===== src/rtl/clint_sched_pkg.sv =====
// Shared types and constants for the CLINT timer-event scheduler.
package clint_sched_pkg;

   typedef enum logic [2:0] {
      ST_INIT_WR,
      ST_IDLE,
      ST_SCAN,
      ST_WR_LO_MAX,
      ST_WR_HI,
      ST_WR_LO,
      ST_FIRE
   } sched_state_e;

   typedef enum logic [1:0] {
      WP_IDLE,
      WP_LO_MAX,
      WP_HI,
      WP_LO
   } wr_phase_e;

   typedef struct packed {
      logic        valid;
      logic [63:0] deadline;
   } slot_t;

   localparam logic OpArm    = 1'b0;
   localparam logic OpCancel = 1'b1;

   localparam logic [31:0] DefCmpLowAddr  = 32'h0000_4000;
   localparam logic [31:0] DefCmpHighAddr = 32'h0000_4004;

   localparam logic [63:0] AllOnes = '1;

endpackage


===== src/rtl/clint_cmp_writer.sv =====
// Three-write mtimecmp sequencer: low <- all-ones, high <- target[63:32], low <- target[31:0].
module clint_cmp_writer
   import clint_sched_pkg::*;
#(
   parameter logic [31:0] CmpLowAddr  = DefCmpLowAddr,
   parameter logic [31:0] CmpHighAddr = DefCmpHighAddr
) (
   input  logic        clk_i,
   input  logic        rst_i,
   input  logic        start_i,
   input  logic [63:0] target_i,
   output logic        done_o,
   output logic        idle_o,
   output logic        wr_valid_o,
   input  logic        wr_ready_i,
   output logic [31:0] wr_addr_o,
   output logic [31:0] wr_data_o
);

   wr_phase_e   phase_q, phase_d;
   logic        valid_q, valid_d;
   logic [31:0] addr_q, addr_d;
   logic [31:0] data_q, data_d;
   logic [63:0] tgt_q, tgt_d;

   always_comb begin
      phase_d = phase_q;
      valid_d = valid_q;
      addr_d  = addr_q;
      data_d  = data_q;
      tgt_d   = tgt_q;
      done_o  = 1'b0;
      // Parking the low word at all-ones first keeps the compare from firing
      // on a half-updated value while the high word changes.
      unique case (phase_q)
         WP_IDLE: begin
            if (start_i) begin
               tgt_d   = target_i;
               valid_d = 1'b1;
               addr_d  = CmpLowAddr;
               data_d  = 32'hFFFF_FFFF;
               phase_d = WP_LO_MAX;
            end
         end
         WP_LO_MAX: begin
            if (wr_ready_i) begin
               addr_d  = CmpHighAddr;
               data_d  = tgt_q[63:32];
               phase_d = WP_HI;
            end
         end
         WP_HI: begin
            if (wr_ready_i) begin
               addr_d  = CmpLowAddr;
               data_d  = tgt_q[31:0];
               phase_d = WP_LO;
            end
         end
         WP_LO: begin
            if (wr_ready_i) begin
               valid_d = 1'b0;
               done_o  = 1'b1;
               phase_d = WP_IDLE;
            end
         end
         default: phase_d = WP_IDLE;
      endcase
   end

   always_ff @(posedge clk_i) begin
      tgt_q <= tgt_d;
      if (rst_i) begin
         phase_q <= WP_IDLE;
         valid_q <= 1'b0;
         addr_q  <= '0;
         data_q  <= '0;
      end else begin
         phase_q <= phase_d;
         valid_q <= valid_d;
         addr_q  <= addr_d;
         data_q  <= data_d;
      end
   end

   assign idle_o     = (phase_q == WP_IDLE);
   assign wr_valid_o = valid_q;
   assign wr_addr_o  = addr_q;
   assign wr_data_o  = data_q;

endmodule


===== src/rtl/clint_timer_sched.sv =====
// Multiplexes NumSlots software deadlines onto one CLINT mtimecmp: sequential
// earliest-deadline scan, glitch-free reprogramming and one-at-a-time expiry.
module clint_timer_sched
   import clint_sched_pkg::*;
#(
   parameter int unsigned NumSlots    = 4,
   parameter int unsigned IdWidth     = $clog2(NumSlots),
   parameter logic [31:0] CmpLowAddr  = DefCmpLowAddr,
   parameter logic [31:0] CmpHighAddr = DefCmpHighAddr
) (
   input  logic               clk_i,
   input  logic               rst_i,
   input  logic [63:0]        mtime_i,
   input  logic               cmd_valid_i,
   output logic               cmd_ready_o,
   input  logic               cmd_op_i,
   input  logic [IdWidth-1:0] cmd_id_i,
   input  logic [63:0]        cmd_deadline_i,
   output logic               wr_valid_o,
   input  logic               wr_ready_i,
   output logic [31:0]        wr_addr_o,
   output logic [31:0]        wr_data_o,
   output logic               exp_valid_o,
   input  logic               exp_ready_i,
   output logic [IdWidth-1:0] exp_id_o,
   output logic               busy_o
);

   sched_state_e       state_q, state_d;
   slot_t              slots_q [NumSlots];
   slot_t              slots_d [NumSlots];
   logic [63:0]        prog_q, prog_d;
   logic [63:0]        tgt_q, tgt_d;
   logic [IdWidth-1:0] scan_idx_q, scan_idx_d;
   logic               min_valid_q, min_valid_d;
   logic [63:0]        min_dl_q, min_dl_d;
   logic               exp_found_q, exp_found_d;
   logic [IdWidth-1:0] exp_slot_q, exp_slot_d;
   logic               exp_valid_q, exp_valid_d;
   logic [IdWidth-1:0] exp_id_q, exp_id_d;

   slot_t              cur_slot;
   logic [63:0]        scan_tgt;
   logic               enter_scan;
   logic               wr_start;
   logic [63:0]        wr_target;
   logic               wr_done;
   logic               wr_idle;

   assign cur_slot = slots_q[scan_idx_q];

   always_comb begin
      state_d     = state_q;
      slots_d     = slots_q;
      prog_d      = prog_q;
      tgt_d       = tgt_q;
      scan_idx_d  = scan_idx_q;
      min_valid_d = min_valid_q;
      min_dl_d    = min_dl_q;
      exp_found_d = exp_found_q;
      exp_slot_d  = exp_slot_q;
      exp_valid_d = exp_valid_q;
      exp_id_d    = exp_id_q;
      scan_tgt    = AllOnes;
      enter_scan  = 1'b0;
      wr_start    = 1'b0;
      wr_target   = AllOnes;

      unique case (state_q)
         ST_INIT_WR: begin
            wr_start = wr_idle;
            if (wr_start) tgt_d = AllOnes;
            if (wr_done) begin
               prog_d  = tgt_q;
               state_d = ST_IDLE;
            end
         end
         ST_IDLE: begin
            if (cmd_valid_i) begin
               if (cmd_op_i == OpArm) begin
                  slots_d[cmd_id_i].valid    = 1'b1;
                  slots_d[cmd_id_i].deadline = cmd_deadline_i;
               end else begin
                  slots_d[cmd_id_i].valid = 1'b0;
               end
               enter_scan = 1'b1;
            end else if (mtime_i >= prog_q) begin
               enter_scan = 1'b1;
            end
         end
         ST_SCAN: begin
            // Strict less-than keeps the lower index on equal deadlines.
            if (cur_slot.valid && (!min_valid_q || cur_slot.deadline < min_dl_q)) begin
               min_valid_d = 1'b1;
               min_dl_d    = cur_slot.deadline;
            end
            if (!exp_found_q && cur_slot.valid && cur_slot.deadline <= mtime_i) begin
               exp_found_d = 1'b1;
               exp_slot_d  = scan_idx_q;
            end
            if (scan_idx_q == IdWidth'(NumSlots - 1)) begin
               scan_tgt = min_valid_d ? min_dl_d : AllOnes;
               if (exp_found_d) begin
                  exp_valid_d = 1'b1;
                  exp_id_d    = exp_slot_d;
                  state_d     = ST_FIRE;
               end else if (scan_tgt == prog_q) begin
                  state_d = ST_IDLE;
               end else begin
                  wr_start  = 1'b1;
                  wr_target = scan_tgt;
                  tgt_d     = scan_tgt;
                  state_d   = ST_WR_LO_MAX;
               end
            end else begin
               scan_idx_d = scan_idx_q + 1'b1;
            end
         end
         ST_WR_LO_MAX: if (wr_valid_o && wr_ready_i) state_d = ST_WR_HI;
         ST_WR_HI:     if (wr_valid_o && wr_ready_i) state_d = ST_WR_LO;
         ST_WR_LO: begin
            if (wr_done) begin
               prog_d  = tgt_q;
               state_d = ST_IDLE;
            end
         end
         ST_FIRE: begin
            if (exp_ready_i) begin
               slots_d[exp_id_q].valid = 1'b0;
               exp_valid_d = 1'b0;
               enter_scan  = 1'b1;
            end
         end
         default: state_d = ST_INIT_WR;
      endcase

      if (enter_scan) begin
         state_d     = ST_SCAN;
         scan_idx_d  = '0;
         min_valid_d = 1'b0;
         exp_found_d = 1'b0;
      end
   end

   always_ff @(posedge clk_i) begin
      tgt_q      <= tgt_d;
      min_dl_q   <= min_dl_d;
      exp_slot_q <= exp_slot_d;
      for (int i = 0; i < NumSlots; i++) begin
         slots_q[i].deadline <= slots_d[i].deadline;
         slots_q[i].valid    <= rst_i ? 1'b0 : slots_d[i].valid;
      end
      if (rst_i) begin
         state_q     <= ST_INIT_WR;
         prog_q      <= AllOnes;
         scan_idx_q  <= '0;
         min_valid_q <= 1'b0;
         exp_found_q <= 1'b0;
         exp_valid_q <= 1'b0;
         exp_id_q    <= '0;
      end else begin
         state_q     <= state_d;
         prog_q      <= prog_d;
         scan_idx_q  <= scan_idx_d;
         min_valid_q <= min_valid_d;
         exp_found_q <= exp_found_d;
         exp_valid_q <= exp_valid_d;
         exp_id_q    <= exp_id_d;
      end
   end

   clint_cmp_writer #(
      .CmpLowAddr (CmpLowAddr),
      .CmpHighAddr(CmpHighAddr)
   ) u_writer (
      .clk_i     (clk_i),
      .rst_i     (rst_i),
      .start_i   (wr_start),
      .target_i  (wr_target),
      .done_o    (wr_done),
      .idle_o    (wr_idle),
      .wr_valid_o(wr_valid_o),
      .wr_ready_i(wr_ready_i),
      .wr_addr_o (wr_addr_o),
      .wr_data_o (wr_data_o)
   );

   assign cmd_ready_o = (state_q == ST_IDLE);
   assign busy_o      = (state_q != ST_IDLE);
   assign exp_valid_o = exp_valid_q;
   assign exp_id_o    = exp_id_q;

endmodule


===== config.mk =====
export PLATFORM = ihp-sg13g2
export DESIGN_NAME = clint_timer_sched
export DESIGN_NICKNAME = d
export VERILOG_FILES = /design/src/rtl/clint_sched_pkg.sv /design/src/rtl/clint_cmp_writer.sv /design/src/rtl/clint_timer_sched.sv
export SDC_FILE = /design/constraint.sdc
export NUM_CORES = 1
export LEC_CHECK = 0
export BUFFER_PORTS_ARGS = -buffer_cell sg13g2_buf_2
export CORE_UTILIZATION = 40
export DETAILED_ROUTE_END_ITERATION = 10
export REMOVE_ABC_BUFFERS = 1
export SLEW_MARGIN = 20
export SYNTH_ARGS = -nofsm -noshare
export SYNTH_HDL_FRONTEND = slang
export SYNTH_HIERARCHICAL = 1
export SYNTH_SLANG_ARGS = --single-unit

===== constraint.sdc =====
create_clock -name clk_i -period 3.74 [get_ports clk_i]
set_clock_uncertainty 0.1 [all_clocks]
set_input_delay 0.187 -clock clk_i [delete_from_list [all_inputs] [get_ports clk_i]]
set_output_delay 0.187 -clock clk_i [all_outputs]
set_load 0.02 [all_outputs]

===== ihp-sg13g2_excerpts/config.mk =====
# From ihp-sg13g2/config.mk (excerpt)
# A value set with ?= is a default, which the design's own settings replace.
export DONT_USE_CELLS += \
sg13g2_lgcp_1 \
sg13g2_sighold \
sg13g2_slgcp_1 \
sg13g2_dfrbp_2
export MIN_ROUTING_LAYER    ?= Metal2
export MAX_ROUTING_LAYER    ?= Metal5

===== ihp-sg13g2_excerpts/tech.lef =====
# From ihp-sg13g2/lef/sg13g2_tech.lef (excerpt)
LAYER Metal1
  TYPE ROUTING ;
  DIRECTION HORIZONTAL ;
  PITCH 0.42 ;
  WIDTH 0.16 ;
END Metal1
LAYER Metal2
  TYPE ROUTING ;
  DIRECTION VERTICAL ;
  PITCH 0.48 ;
  WIDTH 0.20 ;
END Metal2
LAYER Metal3
  TYPE ROUTING ;
  DIRECTION HORIZONTAL ;
  PITCH 0.42 ;
  WIDTH 0.20 ;
END Metal3
LAYER Metal4
  TYPE ROUTING ;
  DIRECTION VERTICAL ;
  PITCH 0.48 ;
  WIDTH 0.20 ;
END Metal4
LAYER Metal5
  TYPE ROUTING ;
  DIRECTION HORIZONTAL ;
  PITCH 0.42 ;
  WIDTH 0.20 ;
END Metal5
# From ihp-sg13g2/lef/sg13g2_stdcell.lef (excerpt)
SITE CoreSite
  CLASS CORE ;
  SIZE 0.48 BY 3.78 ;
END CoreSite

===== ihp-sg13g2_excerpts/setRC.tcl =====
# From ihp-sg13g2/setRC.tcl (excerpt)
# kohm/um and pF/um, for estimates until the routed wires are extracted.
set_layer_rc -layer Metal2 -resistance 2.53519E-03 -capacitance 1.69121E-04
set_layer_rc -layer Metal3 -resistance 1.54329E-03 -capacitance 1.82832E-04
set_layer_rc -layer Metal4 -resistance 6.31424E-04 -capacitance 1.66454E-04
set_layer_rc -layer Metal5 -resistance 6.84051E-04 -capacitance 8.57431E-05
set_wire_rc -signal -resistance 2.07259E-03 -capacitance 1.73072E-04
set_wire_rc -clock -resistance 2.48603E-03 -capacitance 1.44812E-04

===== ihp-sg13g2_excerpts/cells.lib =====
/* Excerpt of the cell library that the flow read, with its values unchanged. It holds, for a
   selection of cell families, the type with the most instances after synthesis of the first run.
   Some cells of the worst setup path after synthesis of the first run are included. Some of that
   path's arcs have their delay table, with only the index points near the path's slews and loads.
   Where several tables fit an arc's edges, the slowest sets its delay; tables that set no delay on
   this path are left out. The other tables are samples, cut to their first index points. Everything
   else is left out. */
/* ihp-sg13g2/lib/sg13g2_stdcell_typ_1p20V_25C.lib */
library (sg13g2_stdcell_typ_1p20V_25C) {
  delay_model : table_lookup;
  capacitive_load_unit (1,pf);
  leakage_power_unit : "1pW";
  time_unit : "1ns";
  voltage_unit : "1V";
  nom_temperature : 25;
  nom_voltage : 1.2;
  operating_conditions (sg13g2_stdcell_typ_1p20V_25C) {
    process : 1;
    temperature : 25;
    voltage : 1.2;
  }
  power_lut_template (POWER_7x7ds1) {
    variable_1 : input_transition_time;
    variable_2 : total_output_net_capacitance;
  }
  lu_table_template (TIMING_DELAY_7x7ds1) {
    variable_1 : input_net_transition;
    variable_2 : total_output_net_capacitance;
  }
  power_lut_template (passive_POWER_7x1ds1) {
    variable_1 : input_transition_time;
  }
  cell (sg13g2_a21o_2) {
    area : 14.5152;
    pin (X) {
      direction : "output";
      function : "((A1*A2)+B1)";
      max_capacitance : 0.6;
      timing () {
        related_pin : "A2";
        timing_sense : positive_unate;
        timing_type : combinational;
        when : "!B1";
        cell_rise (TIMING_DELAY_7x7ds1) {
          index_1 ("0.0966, 0.174, 0.3294");
          index_2 ("0.001, 0.0468");
          values ( \
            "0.124156, 0.202096", \
            "0.149722, 0.229063", \
            "0.188454, 0.271042" \
          );
        }
      }
    }
    pin (A1) {
      direction : "input";
      capacitance : 0.00289873;
    }
    pin (A2) {
      direction : "input";
      capacitance : 0.00289238;
    }
    pin (B1) {
      direction : "input";
      capacitance : 0.00274853;
    }
  }
  cell (sg13g2_and2_1) {
    area : 9.072;
    pin (X) {
      direction : "output";
      function : "(A*B)";
      max_capacitance : 0.3;
      timing () {
        related_pin : "B";
        timing_sense : positive_unate;
        timing_type : combinational;
        cell_fall (TIMING_DELAY_7x7ds1) {
          index_1 ("0.0186, 0.0966");
          index_2 ("0.001, 0.0234");
          values ( \
            "0.0614448, 0.117965", \
            "0.0973659, 0.155017" \
          );
        }
      }
    }
    pin (A) {
      direction : "input";
      capacitance : 0.00254256;
    }
    pin (B) {
      direction : "input";
      capacitance : 0.00253612;
    }
  }
  cell (sg13g2_buf_1) {
    area : 7.2576;
    cell_leakage_power : 110.317;
    pin (X) {
      direction : "output";
      function : "A";
      max_capacitance : 0.3;
    }
    pin (A) {
      direction : "input";
      capacitance : 0.00226339;
    }
  }
  cell (sg13g2_buf_4) {
    area : 14.5152;
    pin (X) {
      direction : "output";
      function : "A";
      max_capacitance : 1.2;
      timing () {
        related_pin : "A";
        timing_sense : positive_unate;
        timing_type : combinational;
        cell_fall (TIMING_DELAY_7x7ds1) {
          index_1 ("0.0186, 0.0966");
          index_2 ("0.001, 0.0936");
          values ( \
            "0.0624446, 0.126646", \
            "0.0998451, 0.165055" \
          );
        }
      }
    }
    pin (A) {
      direction : "input";
      capacitance : 0.00370215;
    }
  }
  cell (sg13g2_dfrbpq_1) {
    area : 48.9888;
    cell_leakage_power : 510.516;
    pin (Q) {
      direction : "output";
      function : "IQ";
      max_capacitance : 0.3;
    }
    pin (CLK) {
      direction : "input";
      capacitance : 0.00276968;
      internal_power () {
        rise_power (passive_POWER_7x1ds1) {
          index_1 ("0.0186, 0.0966");
          values ( \
            "0.0110468, 0.0106605" \
          );
        }
      }
    }
    pin (D) {
      direction : "input";
      capacitance : 0.00141962;
    }
    pin (RESET_B) {
      direction : "input";
      capacitance : 0.00508666;
    }
    ff (IQ,IQN) {
      clear : "RESET_B'";
      clocked_on : "CLK";
      next_state : "D";
    }
  }
  cell (sg13g2_mux2_1) {
    area : 18.144;
    cell_leakage_power : 246.339;
    pin (X) {
      direction : "output";
      function : "(!S*A0)+(S*A1)";
      max_capacitance : 0.3;
      internal_power () {
        related_pin : "S";
        rise_power (POWER_7x7ds1) {
          index_1 ("0.0186, 0.0966, 0.174");
          index_2 ("0.001, 0.0234, 0.039");
          values ( \
            "0.00907677, 0.00945737, 0.00948487", \
            "0.00898543, 0.00934673, 0.00940513", \
            "0.00895423, 0.00924473, 0.00930633" \
          );
        }
      }
    }
    pin (A0) {
      direction : "input";
      capacitance : 0.00278055;
    }
    pin (A1) {
      direction : "input";
      capacitance : 0.00288461;
    }
    pin (S) {
      direction : "input";
      capacitance : 0.00505031;
    }
  }
  cell (sg13g2_nand2_1) {
    area : 7.2576;
    cell_leakage_power : 81.2456;
    pin (Y) {
      direction : "output";
      function : "!(A*B)";
      max_capacitance : 0.3;
      timing () {
        related_pin : "B";
        timing_sense : negative_unate;
        timing_type : combinational;
        cell_rise (TIMING_DELAY_7x7ds1) {
          index_1 ("0.0186, 0.0966");
          index_2 ("0.001, 0.0234");
          values ( \
            "0.0264791, 0.090237", \
            "0.0522366, 0.133473" \
          );
        }
      }
    }
    pin (A) {
      direction : "input";
      capacitance : 0.00288593;
    }
    pin (B) {
      direction : "input";
      capacitance : 0.00297812;
    }
  }
  cell (sg13g2_nor4_2) {
    area : 21.7728;
    pin (Y) {
      direction : "output";
      function : "!(A+B+C+D)";
      max_capacitance : 0.6;
      timing () {
        related_pin : "B";
        timing_sense : negative_unate;
        timing_type : combinational;
        cell_rise (TIMING_DELAY_7x7ds1) {
          index_1 ("0.0966, 0.174");
          index_2 ("0.001, 0.0468");
          values ( \
            "0.131772, 0.407908", \
            "0.148284, 0.429142" \
          );
        }
      }
    }
    pin (A) {
      direction : "input";
      capacitance : 0.00575888;
    }
    pin (B) {
      direction : "input";
      capacitance : 0.00571716;
    }
    pin (C) {
      direction : "input";
      capacitance : 0.00567206;
    }
    pin (D) {
      direction : "input";
      capacitance : 0.00553397;
    }
  }
  cell (sg13g2_o21ai_1) {
    area : 9.072;
    cell_leakage_power : 126.64;
    pin (Y) {
      direction : "output";
      function : "!((A1+A2)*B1)";
      max_capacitance : 0.3;
    }
    pin (A1) {
      direction : "input";
      capacitance : 0.00337155;
    }
    pin (A2) {
      direction : "input";
      capacitance : 0.0033406;
    }
    pin (B1) {
      direction : "input";
      capacitance : 0.00320963;
    }
  }
}

The excerpt's cells in the synthesized netlist of the first run
cells by type
  library cell      count  total area (µm²)
  dfrbpq_1          565    27678.7
  mux2_1            476    8636.5
  buf_1             292    2119.2
  o21ai_1           265    2404.1
  nand2_1           255    1850.7
  buf_4             27     391.9
  and2_1            23     208.7
  nor4_2            3      65.3
  a21o_2            1      14.5
  other types (29)  1742   19113.9
  total             3649   62483.5

Worst setup path after synthesis of the first run, arc by arc
OpenSTA, ideal clock, no wires.

start of the path
  path kind = register to register
  clock arrival at the launching flip-flop = 0.0000 ns

arc by arc
  library cell   arc     transitions  input slew (ns)  output load (pF)  arc delay (ns)
  dfrbpq_1       CLK->Q  rise->rise   0.0000           0.0173            0.1948
  buf_16         A->X    rise->rise   0.0798           0.0937            0.1041
  mux4_1         S0->X   rise->fall   0.0394           0.0036            0.2146
  buf_4          A->X    fall->fall   0.0402           0.0226            0.0878
  and2_1         B->X    fall->fall   0.0328           0.0054            0.0791
  or4_1          A->X    fall->fall   0.0284           0.0026            0.1957
  buf_2          A->X    fall->fall   0.0408           0.0126            0.0870
  nor4_1         B->Y    fall->rise   0.0332           0.0031            0.1412
  nand4_1        C->Y    rise->fall   0.1181           0.0089            0.1746
  nor4_2         B->Y    fall->rise   0.1471           0.0120            0.2094
  a21o_2         A2->X   rise->rise   0.1670           0.0087            0.1607
  buf_8          A->X    rise->rise   0.0389           0.0696            0.0926
  (+5 left out)  n/a     n/a          n/a              n/a               n/a
  nor4_1         A->Y    fall->rise   0.0908           0.0031            0.1646
  nand4_1        D->Y    rise->fall   0.1212           0.0036            0.1352
  buf_4          A->X    fall->fall   0.0880           0.0286            0.1151
  nand2_1        B->Y    fall->rise   0.0384           0.0087            0.0565
  buf_8          A->X    rise->rise   0.0518           0.0618            0.0959
  buf_8          A->X    rise->rise   0.0450           0.0488            0.0874
  nand2_1        A->Y    rise->fall   0.0385           0.0132            0.0897
  mux2_1         A0->X   fall->fall   0.0964           0.0029            0.1351
  a22oi_1        B1->Y   fall->rise   0.0365           0.0039            0.0811
  buf_4          A->X    rise->rise   0.0749           0.0353            0.1293
  buf_8          A->X    rise->rise   0.0534           0.0305            0.0844
  a221oi_1       A2->Y   rise->fall   0.0301           0.0014            0.0620

end of the path
  arrival = 3.4486 ns
  data required time = 3.5077 ns
  setup slack = 0.0591 ns

==> impl_results.md, run 1 <==
* Buf/Inv on CP at 14
* Post-Syn Area at about 62,000 um2
* Initial antenna violation count at 0
* Setup crit start kind: flop
* Fraction of layout cells with a size suffix above 1 at approximately 11%
* Metal2 Wirelength at 79,300 um
* Max IR drop VDD at 20.6 mV
* DRT iter0 DRCs at roughly 2,300
* # rows at around 100
* Max-fanout violation count at 1
* Skew-Pair Late Insertion Delay at between 0.3 and 0.4 ns
* Depth of the most critical reg-to-reg path at 30
* Syn Inst Count at approximately 3,600
* Vias at approximately 32,000
* Gr usage total at 11.3%
* Slowest CP cell: nand4_1
* Worst setup margin at -0.584 ns
* Clock Path Buffers at 3
* Area Growth Syn to Fin at 29.9%
* Crit path capture: u_writer/tgt_q[18]$_DFFE_PP_
* Register bit total from synthesis at 565
* Core footprint at around 160,000 um2
* RSZ-0062 raised after global routing: yes
* WS Path Type: reg -> reg
* Global-route wire length before repair at about 240,000 um
* Die width at about 430 um
* Detailed placement HPWL at about 140,000 um
* Max Cap Viol at 0
* Synth warnings at 4
* Final cell count without fillers at about 5,300
* Diode count at 0
* Final hold viol count at 0
* Worst Setup SP: scan_idx_q[0]$_SDFFE_PP0P_
* Slew margin rel. at about 77%
* Design area at around 81,000 um2
* Worst min path class: in -> reg
* Buffers on Ports at between 150 and 200
* P_leak at 5180 nW
* GR Overflow Total at 0
* Stages on the worst setup path at 30
* Clk pin slew, worst setup/hold paths at about 0.020 ns
* FF-to-FF Start: scan_idx_q[0]$_SDFFE_PP0P_
* # H-tree levels at 4
* Dpl cell area at ~73,000 um2
* 1st-pass router iterations at 5
* Vias in the first global route at 31,200
* CP Data Required Time at 3.86 ns
* Total power at 25.1 mW
* CTS Buf Count at 88
* Inst Count DP at 5,080
* CTS Sinks at around 570
* Max Clock Freq at about 230 MHz
* Maximum number of pins on one net before global-route repair at 17
* Ratio of final minimum period to clock period at 116%
* Antenna violation net count after detailed routing at 0
* Yosys cell types at 38
* Routed WL per cell at 31.0 um
* Worst-Margin Slew at approximately 0.57 ns
* Vias per Instance at between 5 and 6
* WL Metal4 at 12,400 um
* Drt drc at 0
* I/O Pins at 206
* Crit-path leading delay family: simple AND/OR/NAND/NOR gates
* Hold Slack at about 0.078 ns
* Die area at between 150,000 and 200,000 um2
* Post-synthesis area per instance at 17.1 um2
* TritonCTS clock tree: done
* Gpl congestion at between 0.6 and 0.7
* Num tapcells at 0
* R2R Setup Slk at -0.58 ns
* Sequential fraction of the synthesis area at between 40% and 50%
* Worst EP arrival at roughly 4.4 ns
* Layout Nets at approximately 5,400
* Initial core utilization at approximately two fifths
* CP peak stage delay at between 0.2 and 0.3 ns
* Clk root buf: buf_16
* R2R Path End: u_writer/tgt_q[18]$_DFFE_PP_
* Min Tclk post-route at 4.32 ns
* Worst setup EP type: flop
* Status: finished with violations
* Failing checks: fanout limit, setup timing
* Final wirelength at around 160,000 um
* Die Span Y at about 430 um
* Final Max Tran Viols at 0
* CP Max Fanout at 7
* PwrDens at just over 300 nW/um2
* # setup viols final at 165
* Metal3 Routed Length at slightly above 70,000 um
## cell usage after synthesis, drive strengths merged
cell    instances  area, um2
nand2         257       1870
mux4           63       2400
tiehi           2       14.5
or2            78        708
and3           10        127
a221oi        126       1830
nor4           43        501
and2           23        209
nand4          57        621
buf           434       4350
and4           12        174
nand3          58        526
tielo           1       7.26
dfrbpq        565      27700
xor2           24        348
inv           211       1150
nand2b        149       1350
o21ai         265       2400
a21oi         252       2290
mux2          476       8640
nand3b         11        140
a22oi          70        759
xnor2          71       1030
or4             6       87.1
or3             4       50.8
nor3           34        308
nor2          205       1490
nor2b         107        971
a21o           35        446
## worst min-delay path by stage
stage	start	end	slack (ns)	depth (start not counted)
2_1_floorplan	rst_i	slots_q[129]$_SDFFE_PP0P_	0.14	1
3_5_place_dp	u_writer/wr_addr_o[14]$_SDFFE_PP0P_	u_writer/wr_addr_o[14]$_SDFFE_PP0P_	0.19	2
5_1_grt	cmd_id_i[1]	slots_q[259]$_SDFFE_PP0P_	0.05	5
6_report	rst_i	prog_q[15]$_SDFFE_PP1P_	0.08	2
3_3_place_gp	u_writer/wr_addr_o[14]$_SDFFE_PP0P_	u_writer/wr_addr_o[14]$_SDFFE_PP0P_	0.18	2
4_1_cts	rst_i	prog_q[15]$_SDFFE_PP1P_	0.007	2
## routing by layer
metal	track usage (%)	share of wire, %	vias up
Metal5	0.0406	0.35	-
Metal4	1.24	7.5	61
Metal3	18.4	44	1384
Metal2	26.3	48	14300
Metal1	-	-	15900
## area by class of cell
type | count | area [um2]
clock buffers | 98 | 4420
flip-flops and latches | 565 | 27700
fillers | 8673 | 74000
multi-input cells | 2436 | 29500
repair buffers | 1409 | 14000
tie cells | 595 | 4320
inverters | 211 | 1150
## report_power, final
part           switching, mW  internal, mW
combinational           4.22          4.51
sequential             0.544          10.2
clock                   1.90          3.78
## state kept, by name (all words and copies together) (netlist names)
signal	cells
prog_q	64
exp_id_o	2
u_writer/wr_data_o	32
u_writer/wr_valid_o	1
u_writer/phase_q	2
min_dl_q	64
u_writer/wr_addr_o	2
exp_found_q	1
tgt_q	64
min_valid_q	1
exp_slot_q	2
state_q	3
exp_valid_o	1
slots_q	260
u_writer/tgt_q	64
scan_idx_q	2
## repair_timing
action | 4_1_cts | 5_1_grt
resized for setup | 173 | 41
pin swaps | 65 | 41
cloned | 0 | 0
setup buffers | 63 | 20
hold buffers | 66 | 0
endpoints found under the hold margin | 260 | 0
endpoints found under the setup margin | 165 | 194
## stage by stage
stage               util (%)  TNS [ns]  setup WS, ns
global placement        47.3   -124.00        -0.841
finish                  52.3    -83.86        -0.584
floorplan                  -  -1213.25         -6.27
detailed placement      47.3   -130.67        -0.880
CTS                     52.0    -57.47        -0.420
global route            52.3   -112.75        -0.787
## cell families after synthesis
family / synth area share [%]
and+or+nand+nor: 14.6
xor gates and xnor gates: 2.21
muxes: 17.7
DFF: 44.3
buffers and inverters: 8.81
other: 0.0348
AOI/OAI and AO/OA: 12.4
## cell usage in the layout (no fill, tap or decap), types with 34 or more instances in the layout
| master | instances |
|---|---|
| a21o_1 | 34 |
| a21oi_1 | 223 |
| a221oi_1 | 126 |
| a22oi_1 | 70 |
| buf_1 | 906 |
| buf_16 | 120 |
| buf_2 | 271 |
| buf_4 | 54 |
| buf_8 | 90 |
| dfrbpq_1 | 564 |
| dlygate4sd3_1 | 66 |
| inv_1 | 209 |
| mux2_1 | 476 |
| mux4_1 | 63 |
| nand2_1 | 250 |
| nand2b_1 | 149 |
| nand3_1 | 58 |
| nand4_1 | 57 |
| nor2_1 | 202 |
| nor2b_1 | 105 |
| nor4_1 | 36 |
| o21ai_1 | 265 |
| or2_1 | 78 |
| tiehi | 565 |
| xnor2_1 | 71 |
Note: power is estimated with default switching activity, not from simulation.
==> run 2: changes to the inputs <==
CORE_ASPECT_RATIO = 0.75   (was default)
==> impl_results.md, run 2 (synthesized netlist as in run 1, its figures left out) <==
* Status: finished with violations
* Failing checks: fanout limit, setup timing
* Worst setup EP type: flop
* Reg power frac at 42.3%
* Fillers at 8,667
* RSZ-0062 raised after global routing: yes
* P_leak at between 5000 and 6000 nW
* Ratio of final minimum period to clock period at 113%
* Hold path startpoint: cmd_id_i[1]
* Max-fanout violation count at 1
* Depth of the most critical reg-to-reg path at 28
* Clock power share at a little under a quarter
* Hold Path End: slots_q[259]$_SDFFE_PP0P_
* Worst Setup SP: scan_idx_q[0]$_SDFFE_PP0P_
* Crit-path most repeated cell: buf_2
* Vias in the first global route at approximately 32,000
* Clock Path Buffers at 3
* Buffers on Ports at 175
* Max Cap Viol at 0
* Most common cell after layout, fill and taps aside: buf_1
* Metal2 Wirelength at approximately 75,000 um
* Switching fraction of total power at between 20% and 30%
* TritonCTS clock tree: done
* Top Layer Used: Metal5
* # setup viols final at roughly 170
* I/O Pins at 206
* Final wirelength at about 170,000 um
* Hold Slack at about 0.16 ns
* CP Data Required Time at 3.85 ns
* R2R Setup Slk at -0.50 ns
* CP peak stage delay at roughly 0.28 ns
* Largest Register: slots_q
* Metal3 Routed Length at slightly below 90,000 um
* Design area at around 80,000 um2
* Worst-Margin Slew at roughly 0.65 ns
* Sum Neg Setup Slack at -59.38 ns
* Commonest cells after routing, fill and taps aside: buf_1 (902), tiehi (565), dfrbpq_1 (563)
* FF-to-FF Start: scan_idx_q[0]$_SDFFE_PP0P_
* Initial antenna violation count at 2
* Die area at ~190,000 um2
* # rows at 90
* Gpl congestion at approximately 0.58
* Clk root buf: buf_16
* Slew margin rel. at between 70% and 80%
* Setup crit start kind: flop
* DRT iter0 DRCs at 2,262
* Min Tclk post-route at around 4.2 ns
* Die Span Y at ~380 um
* Fraction of layout cells with a size suffix above 1 at between 10 and 15%
* Net Sw Power at approximately 7.0 mW
* Int Power at ~18 mW
* Vias at approximately 32,000
* Final hold viol count at 0
* Area Growth Syn to Fin at 30.0%
* Initial core utilization at around 40%
* Global-route wire length before repair at 247,000 um
* CP Max Fanout at 8
* Slowest CP cell: mux4_1
* Final Max Tran Viols at 0
* WL Metal4 at between 7000 and 8000 um
* Max IR drop VDD at 18.1 mV
* Skew-Pair Late Insertion Delay at roughly 0.36 ns
* 1st-pass router iterations at 7
* Max Clock Freq at 236 MHz
* Maximum number of pins on one net before global-route repair at 17
* Core footprint at between 150,000 and 200,000 um2
* Dpl cell area at ~74,000 um2
* Worst EP arrival at around 4.4 ns
* Routed WL per cell at ~32 um
* Gr usage total at a little under an eighth
* Worst min path class: in -> reg
* CTS Buf Count at just under 90
* Layout Nets at between 5,000 and 6,000
* PwrDens at around 310 nW/um2
* GR Overflow Total at 0
* CTS Sinks at around 570
* Antenna violation net count after detailed routing at 0
* Vias per Instance at around 5.9
* Detailed placement HPWL at about 140,000 um
* WS Path Type: reg -> reg
* Logic pwr share at between 30% and 40%
* Num tapcells at 0
* Drt drc at 0
* Worst setup margin at -0.499 ns
* R2R Path End: u_writer/wr_data_o[4]$_SDFFE_PP0P_
* Final core occ at a little over half
* Max FFs per register at 260
* Die width at 491 um
* Hold Crit Depth at 5
* # H-tree levels at 4
* Clk pin slew, worst setup/hold paths at around 0.020 ns
[run 2: cell count changes in the layout (fill, tap and decap cells not counted), sizes merged]
cell | previous run | this run
antennanp | 0 | 4
buf | 1441 | 1442
dlygate4sd3 | 66 | 67
[run 2: area by class of cell]
cell class                      count  area (um2)  area share (%)
Antenna cell                        4        21.8          0.0268
Clock buffer                       98        4420            5.45
Inverter                          211        1160            1.42
Multi-Input combinational cell   2436       29600            36.5
Sequential cell                   565       27700            34.1
Tie cell                          595        4320            5.32
Timing Repair Buffer             1411       14000            17.2
[run 2: power groups by stage]
stage,Clock [mW],Sequential [mW],Combinational [mW]
after global routing,5.98,10.9,9.51
final,5.75,10.7,8.92
after detailed placement,0,10.8,7.98
after global placement,0,10.8,7.84
after CTS,5.77,10.8,8.62
after floorplan,0,10.8,4.40
[run 2: critical path, delay by kind of cell (launching register included)]
kind,cells,cell delay [ns]
AO/OA/AOI/OAI,9,1.11
buffers and inverters,10,1.07
flip-flops,1,0.26
multiplexers,2,0.43
AND/OR/NAND/NOR,7,1.12
[run 2: worst max path at each step]
stage / cells after the start / slack, ns / to
global route: 30 / -0.68 / u_writer/wr_data_o[9]$_SDFFE_PP0P_
global placement: 27 / -0.83 / u_writer/wr_data_o[22]$_SDFFE_PP0P_
finish: 28 / -0.50 / u_writer/wr_data_o[4]$_SDFFE_PP0P_
CTS: 28 / -0.33 / u_writer/wr_data_o[22]$_SDFFE_PP0P_
floorplan: 18 / -6.27 / u_writer/wr_data_o[0]$_SDFFE_PP0P_
detailed placement: 26 / -0.88 / u_writer/wr_data_o[26]$_SDFFE_PP0P_
[run 2: timing repair]
item,in CTS,in global routing
setup buffers,51,15
gates cloned,0,0
resized for setup,135,60
endpoints found under the hold margin,267,0
setup endpoints to repair,165,166
hold buffers,67,0
pin swaps,55,83
[run 2: stage by stage]
step           worst slack, ns  power [mW]  cells
6_report                -0.499        25.4   5320
5_1_grt                 -0.676        26.4   5319
4_1_cts                 -0.329        25.1   5303
3_5_place_dp            -0.876        18.8   5089
3_3_place_gp            -0.826        18.6   5089
2_1_floorplan            -6.27        15.2   3807
[run 2: routing by layer]
| metal | GRT usage, % | up-vias |
|---|---|---|
| Metal5 | 0.258 | - |
| Metal4 | 0.200 | 96 |
| Metal3 | 22.1 | 1186 |
| Metal2 | 24.4 | 14400 |
| Metal1 | - | 15900 |
